`src/rtl/uart_pkg.sv`:
```
// Shared definitions for the UART/ALU frame path: default widths, ALU opcodes,
// error codes, sequencer states and small helper functions.
package uart_pkg;

    localparam int unsigned NB_DATA_DEF       = 8;
    localparam int unsigned NB_OP_DEF         = 6;
    localparam int unsigned TIMEOUT_TICKS_DEF = 2048;

    localparam logic [NB_OP_DEF-1:0] OP_ADD = 6'b100000;
    localparam logic [NB_OP_DEF-1:0] OP_SUB = 6'b100010;
    localparam logic [NB_OP_DEF-1:0] OP_AND = 6'b100100;
    localparam logic [NB_OP_DEF-1:0] OP_OR  = 6'b100101;
    localparam logic [NB_OP_DEF-1:0] OP_XOR = 6'b100110;
    localparam logic [NB_OP_DEF-1:0] OP_NOR = 6'b100111;
    localparam logic [NB_OP_DEF-1:0] OP_SRA = 6'b000011;
    localparam logic [NB_OP_DEF-1:0] OP_SRL = 6'b000010;

    localparam logic [1:0] ERR_NONE    = 2'd0;
    localparam logic [1:0] ERR_TIMEOUT = 2'd1;
    localparam logic [1:0] ERR_BAD_OP  = 2'd2;
    localparam logic [1:0] ERR_OVERRUN = 2'd3;

    // One-hot sequencer states.
    typedef enum logic [5:0] {
        ST_GET_A   = 6'b000001,
        ST_GET_B   = 6'b000010,
        ST_GET_OP  = 6'b000100,
        ST_EXEC    = 6'b001000,
        ST_SEND    = 6'b010000,
        ST_WAIT_TX = 6'b100000
    } state_e;

    function automatic int unsigned clog2(input int unsigned value);
        int unsigned v;
        int unsigned r;
        v = (value > 0) ? value - 1 : 0;
        r = 0;
        while (v > 0) begin
            r = r + 1;
            v = v >> 1;
        end
        return r;
    endfunction

    function automatic logic op_valid(input logic [NB_OP_DEF-1:0] op);
        case (op)
            OP_ADD, OP_SUB, OP_AND, OP_OR,
            OP_XOR, OP_NOR, OP_SRA, OP_SRL: return 1'b1;
            default:                        return 1'b0;
        endcase
    endfunction

endpackage

```
`src/rtl/uart_timeout_cnt.sv`:
```
// Saturating tick watchdog: counts i_tick while enabled and flags the tick that
// would exceed TICKS-1. A clear in the same cycle suppresses the expiry.
module uart_timeout_cnt
    import uart_pkg::*;
#(
    parameter int unsigned TICKS = TIMEOUT_TICKS_DEF
) (
    input  logic clk,
    input  logic i_rst_n,
    input  logic i_clr,
    input  logic i_en,
    input  logic i_tick,
    output logic o_expire_c
);

    localparam int unsigned   CW   = (clog2(TICKS) > 0) ? clog2(TICKS) : 1;
    localparam logic [CW-1:0] LAST = CW'(TICKS - 1);

    logic [CW-1:0] cnt_q;
    logic [CW-1:0] cnt_d;
    logic          at_last;

    assign at_last = (cnt_q == LAST);

    always_comb begin
        cnt_d = cnt_q;
        if (i_clr || !i_en) begin
            cnt_d = '0;
        end else if (i_tick && !at_last) begin
            cnt_d = cnt_q + CW'(1);
        end
    end

    always_ff @(posedge clk or negedge i_rst_n) begin
        if (!i_rst_n) begin
            cnt_q <= '0;
        end else begin
            cnt_q <= cnt_d;
        end
    end

    assign o_expire_c = i_en & i_tick & ~i_clr & at_last;

endmodule

```
`src/rtl/uart_alu_ctrl.sv`:
```
// Frame sequencer: gathers operand A, operand B and opcode from the UART RX,
// drives the ALU, and hands the result to the UART TX with error supervision.
module uart_alu_ctrl
    import uart_pkg::*;
#(
    parameter int unsigned NB_DATA       = NB_DATA_DEF,
    parameter int unsigned NB_OP         = NB_OP_DEF,
    parameter int unsigned TIMEOUT_TICKS = TIMEOUT_TICKS_DEF
) (
    input  logic               clk,
    input  logic               i_rst_n,
    input  logic               i_tick,
    input  logic               i_rx_done,
    input  logic [NB_DATA-1:0] i_rx_data,
    input  logic [NB_DATA-1:0] i_alu_result,
    input  logic               i_tx_done,
    output logic [NB_DATA-1:0] o_data_a,
    output logic [NB_DATA-1:0] o_data_b,
    output logic [NB_OP-1:0]   o_op,
    output logic               o_tx_start,
    output logic [NB_DATA-1:0] o_tx_data,
    output logic               o_busy,
    output logic               o_err,
    output logic [1:0]         o_err_code
);

    state_e     state_q;
    logic       tmo_en;
    logic       tmo_expire_c;
    logic       op_ok;
    logic       in_tx_phase;

    assign tmo_en      = (state_q == ST_GET_B) || (state_q == ST_GET_OP);
    assign op_ok       = op_valid(NB_OP_DEF'(i_rx_data[NB_OP-1:0]));
    assign in_tx_phase = (state_q == ST_EXEC) || (state_q == ST_SEND) || (state_q == ST_WAIT_TX);

    uart_timeout_cnt #(
        .TICKS (TIMEOUT_TICKS)
    ) u_timeout (
        .clk        (clk),
        .i_rst_n    (i_rst_n),
        .i_clr      (i_rx_done),
        .i_en       (tmo_en),
        .i_tick     (i_tick),
        .o_expire_c (tmo_expire_c)
    );

    always_ff @(posedge clk or negedge i_rst_n) begin
        if (!i_rst_n) begin
            state_q    <= ST_GET_A;
            o_data_a   <= '0;
            o_data_b   <= '0;
            o_op       <= '0;
            o_tx_start <= 1'b0;
            o_tx_data  <= '0;
            o_busy     <= 1'b0;
            o_err      <= 1'b0;
            o_err_code <= ERR_NONE;
        end else begin
            o_tx_start <= 1'b0;
            o_err      <= 1'b0;
            case (state_q)
                ST_GET_A: begin
                    if (i_rx_done) begin
                        o_data_a <= i_rx_data;
                        o_busy   <= 1'b1;
                        state_q  <= ST_GET_B;
                    end
                end
                ST_GET_B: begin
                    if (i_rx_done) begin
                        o_data_b <= i_rx_data;
                        state_q  <= ST_GET_OP;
                    end else if (tmo_expire_c) begin
                        o_err      <= 1'b1;
                        o_err_code <= ERR_TIMEOUT;
                        o_busy     <= 1'b0;
                        state_q    <= ST_GET_A;
                    end
                end
                ST_GET_OP: begin
                    if (i_rx_done) begin
                        o_op <= i_rx_data[NB_OP-1:0];
                        if (op_ok) begin
                            state_q <= ST_EXEC;
                        end else begin
                            o_err      <= 1'b1;
                            o_err_code <= ERR_BAD_OP;
                            o_busy     <= 1'b0;
                            state_q    <= ST_GET_A;
                        end
                    end else if (tmo_expire_c) begin
                        o_err      <= 1'b1;
                        o_err_code <= ERR_TIMEOUT;
                        o_busy     <= 1'b0;
                        state_q    <= ST_GET_A;
                    end
                end
                // Operands were registered last cycle, so the ALU output is settled here.
                ST_EXEC: begin
                    o_tx_data  <= i_alu_result;
                    o_tx_start <= 1'b1;
                    state_q    <= ST_SEND;
                end
                ST_SEND: begin
                    state_q <= ST_WAIT_TX;
                end
                ST_WAIT_TX: begin
                    if (i_tx_done) begin
                        o_err_code <= ERR_NONE;
                        o_busy     <= 1'b0;
                        state_q    <= ST_GET_A;
                    end
                end
                default: begin
                    o_busy  <= 1'b0;
                    state_q <= ST_GET_A;
                end
            endcase
            // Bytes arriving while a result is in flight are dropped but reported.
            if (i_rx_done && in_tx_phase) begin
                o_err      <= 1'b1;
                o_err_code <= ERR_OVERRUN;
            end
        end
    end

endmodule

```
`config.mk`:
```
export PLATFORM = asap7
export DESIGN_NAME = uart_alu_ctrl
export DESIGN_NICKNAME = d
export VERILOG_FILES = /design/src/rtl/uart_pkg.sv /design/src/rtl/uart_timeout_cnt.sv /design/src/rtl/uart_alu_ctrl.sv
export SDC_FILE = /design/constraint.sdc
export NUM_CORES = 1
export LEC_CHECK = 0
export BUFFER_PORTS_ARGS = -buffer_cell BUFx2_ASAP7_75t_R
export CAP_MARGIN = 20
export CORE_AREA = 2.5 2.5 14.9 15.1
export CORNER = BC
export CTS_BUF_LIST = BUFx16f_ASAP7_75t_R
export CTS_CLUSTER_SIZE = 8
export DETAILED_ROUTE_END_ITERATION = 16
export DIE_AREA = 0 0 17.4 17.6
export HOLD_SLACK_MARGIN = 6.0
export SLEW_MARGIN = 20
export SYNTH_ARGS = -nofsm -noshare
export SYNTH_HDL_FRONTEND = slang
export SYNTH_SLANG_ARGS = --single-unit
```
`constraint.sdc`:
```
# times in ps, capacitances in fF
create_clock -name clk -period 430 [get_ports clk]
set_input_delay 21.5 -clock clk [delete_from_list [all_inputs] [get_ports clk]]
set_output_delay 21.5 -clock clk [all_outputs]
set_load 10 [all_outputs]
```
==> impl_metrics.tcl <==
set metrics [dict create \
    crit_top_cell "AND4x1" \
    final_cell_count_no_fill 470 \
    ant_nets 0 \
    relSlewSlack 0.3971 \
    grt_pass1_wl_um 1299 \
    p_int_uw 436.5 \
    synthMostInstantiatedCell "INVx1" \
    avgRoutedWirePerCell_um 1.766 \
    avgSynthCellArea_um2 0.1424 \
    swShare 0.4379 \
    path_cells "AND4x1, AND4x1, OR4x1, AO21x1, AO211x2" \
    synthTopCellsByCount "54 x INVx1, 52 x DFFASRHQNx1, 34 x AO21x1" \
    io_buffers 55 \
    synth_cells 264 \
    coreArea_um2 149.6 \
    fmax_mhz 4232 \
    status "complete, no violations" \
    seqPwrFrac 0.296 \
    h-tree-depth 2 \
    yosysSeqAreaShare 0.5244 \
    yosysTopAreaCell "DFFASRHQNx1" \
    finalPower_uw 776.7 \
    critical_path_class "register to register" \
    rsz0062_at_grt "no" \
    io_pins 56 \
    root_buffer "BUFx16f" \
    cap_viol_max_count 0 \
    crit_buf_inv 0 \
    overflow 0 \
    synth_area_leaders "DFFASRHQNx1 52%, AO21x1 7.9%, INVx1 6.3%" \
    fp.dieW_um 17.40 \
    drive_gt1_frac 0.2921 \
    cpPeakStageDelay_ps 68 \
    worstPathArrival_ps 254 \
    wl_um 830 \
    stdcell_area_um2 48.39 \
    ys_ff_latch 52 \
    gp_congestion 0.5438 \
    num_rows 45 \
    final_max_slew_viol_count 0 \
    start_kind "register" \
    post_cts_resized 0 \
    critPathTopFamily "simple AND/OR/NAND/NOR gates" \
    clockBufferDepth 2 \
    grt_max_degree 53 \
    clkPwrFrac 0.230 \
    die_area_um2 306.2 \
    finalNetCount 400 \
    cpMaxStageDelayCell "AND4x1" \
    hold_path.class "primary input to register" \
    areaGrowthSynthToFinish_pct 28.74 \
    clkSinkCount 52 \
    die_h_um 17.60 \
    combPwrFrac 0.475 \
    async_flop_share 1.000 \
    drt_iter0_drc 45 \
    finalCriticalPeriod_ps 236.3 \
    dp_cells 451 \
    synth_ff_type "DFFASRHQNx1" \
    p_sw_uw 340.1 \
    placed_area_um2 45.80 \
    cp_max_fo 18 \
    ys_types 27 \
    finClkSkew_ps 3.320 \
    synth_area_um2 37.59 \
    grt_usage 0.03320 \
    yosys_warnings 1 \
    vias 2639 \
    initial_utilization 0.2513 \
    hold_viol 0 \
    worst_pin_slew_ps 192.9 \
    endpoint_kind "register" \
    timing.critical_path.required_ps 448 \
    via_per_inst 5.615 \
    utilization 0.3235 \
    cts_tree "done" \
    drc 0 \
    layout_worst_path_cycle_share 0.5495 \
    cts_hold_buf 11 \
    dr.pass1.iters 4 \
    grt_pass1_vias 2540 \
    clock_latency_ps 34 \
    fin_setup_tns_ps 0 \
    peakVddDrop_mv 3.027 \
    dp_hpwl_um 658.3 \
    cts.clk_slew.worst_paths_ps 9 \
    num_antenna_cells 0 \
    power_per_cell_area_nw_per_um2 16050 \
    finalSetupViolations 0 \
    cts_setup_buffers 0 \
    p_leak_nw 22.18 \
    cts_buffers 5 \
    yosysTopAreaCellShare 0.5244 \
]
[logic make-up after synthesis]
kind of cell              Yosys count  share of synthesized area
AOI/OAI and AO/OA                  55                     0.1528
xor gates and xnor gates            8                    0.03413
buffers and inverters              63                    0.08029
DFF                                52                     0.5244
other                               1                   0.001164
and+or+nand+nor                    85                     0.2071
[sequential cells by signal (all words and copies together) (netlist names)]
name / count
o_op: 6
o_data_a: 8
o_busy: 1
o_err_code: 2
u_timeout.cnt_q: 11
o_err: 1
o_tx_start: 1
o_tx_data: 8
state_q: 6
o_data_b: 8
[placed cells by master, fill, tap and decap left out, types with 6 or more instances in the layout]
cell          n
TIEHIx1      52
INVx1        54
NOR2x1       21
AND4x1        8
AO21x1       34
AND3x1       20
AND2x2       17
NAND2x1       6
BUFx2        66
DFFASRHQNx1  52
XNOR2x2       6
[stage by stage]
stage / hold slack [ps] / setup slack [ps]
floorplan: -4.292 / 208.1
global placement: 36.66 / 199.5
detailed placement: 36.66 / 196.7
CTS: 7.342 / 193.9
global route: 7.262 / 186.3
finish: 8.009 / 193.7
[final cells by class]
class,instances,area (um^2)
repair buffers,66,4.811
fillers,689,101.2
multi-input cells,148,14.81
well taps,90,2.624
inverters,54,2.362
flip-flops and latches,52,19.71
clock buffers,5,1.604
tie cells,52,2.274
clock inverters,3,0.1895
[metal layers]
layer | track usage | routed length, um
M6 | 0 | 0
M5 | 0.01422 | 59
M4 | 0.01711 | 78
M7 | 0 | 0
M3 | 0.06611 | 397
M2 | 0.06466 | 294
[power by group through the flow]
stage                     Combinational, mW  Sequential, mW  Clock (mW)
after floorplan                       0.297           0.228           0
after global placement                0.367           0.232           0
after detailed placement              0.369           0.233           0
after CTS                             0.372           0.230       0.181
after global routing                  0.384           0.232       0.186
final                                 0.369           0.230       0.178
[worst paths after layout]
check	start	slack, ps	depth (start not counted)	endpoint
hold / removal	i_rx_data[4]	8	2	o_data_a[4]
hold reg to reg	u_timeout.cnt_q[10]	46	1	u_timeout.cnt_q[10]
setup / recovery	state_q[4]	194	5	o_busy
max in group asynchronous	i_rst_n	343	1	state_q[0]
setup reg to reg	state_q[4]	194	5	o_busy
min in group asynchronous	i_rst_n	17	1	o_tx_data[0]
No activity file was read; power rests on OpenSTA's default activity.
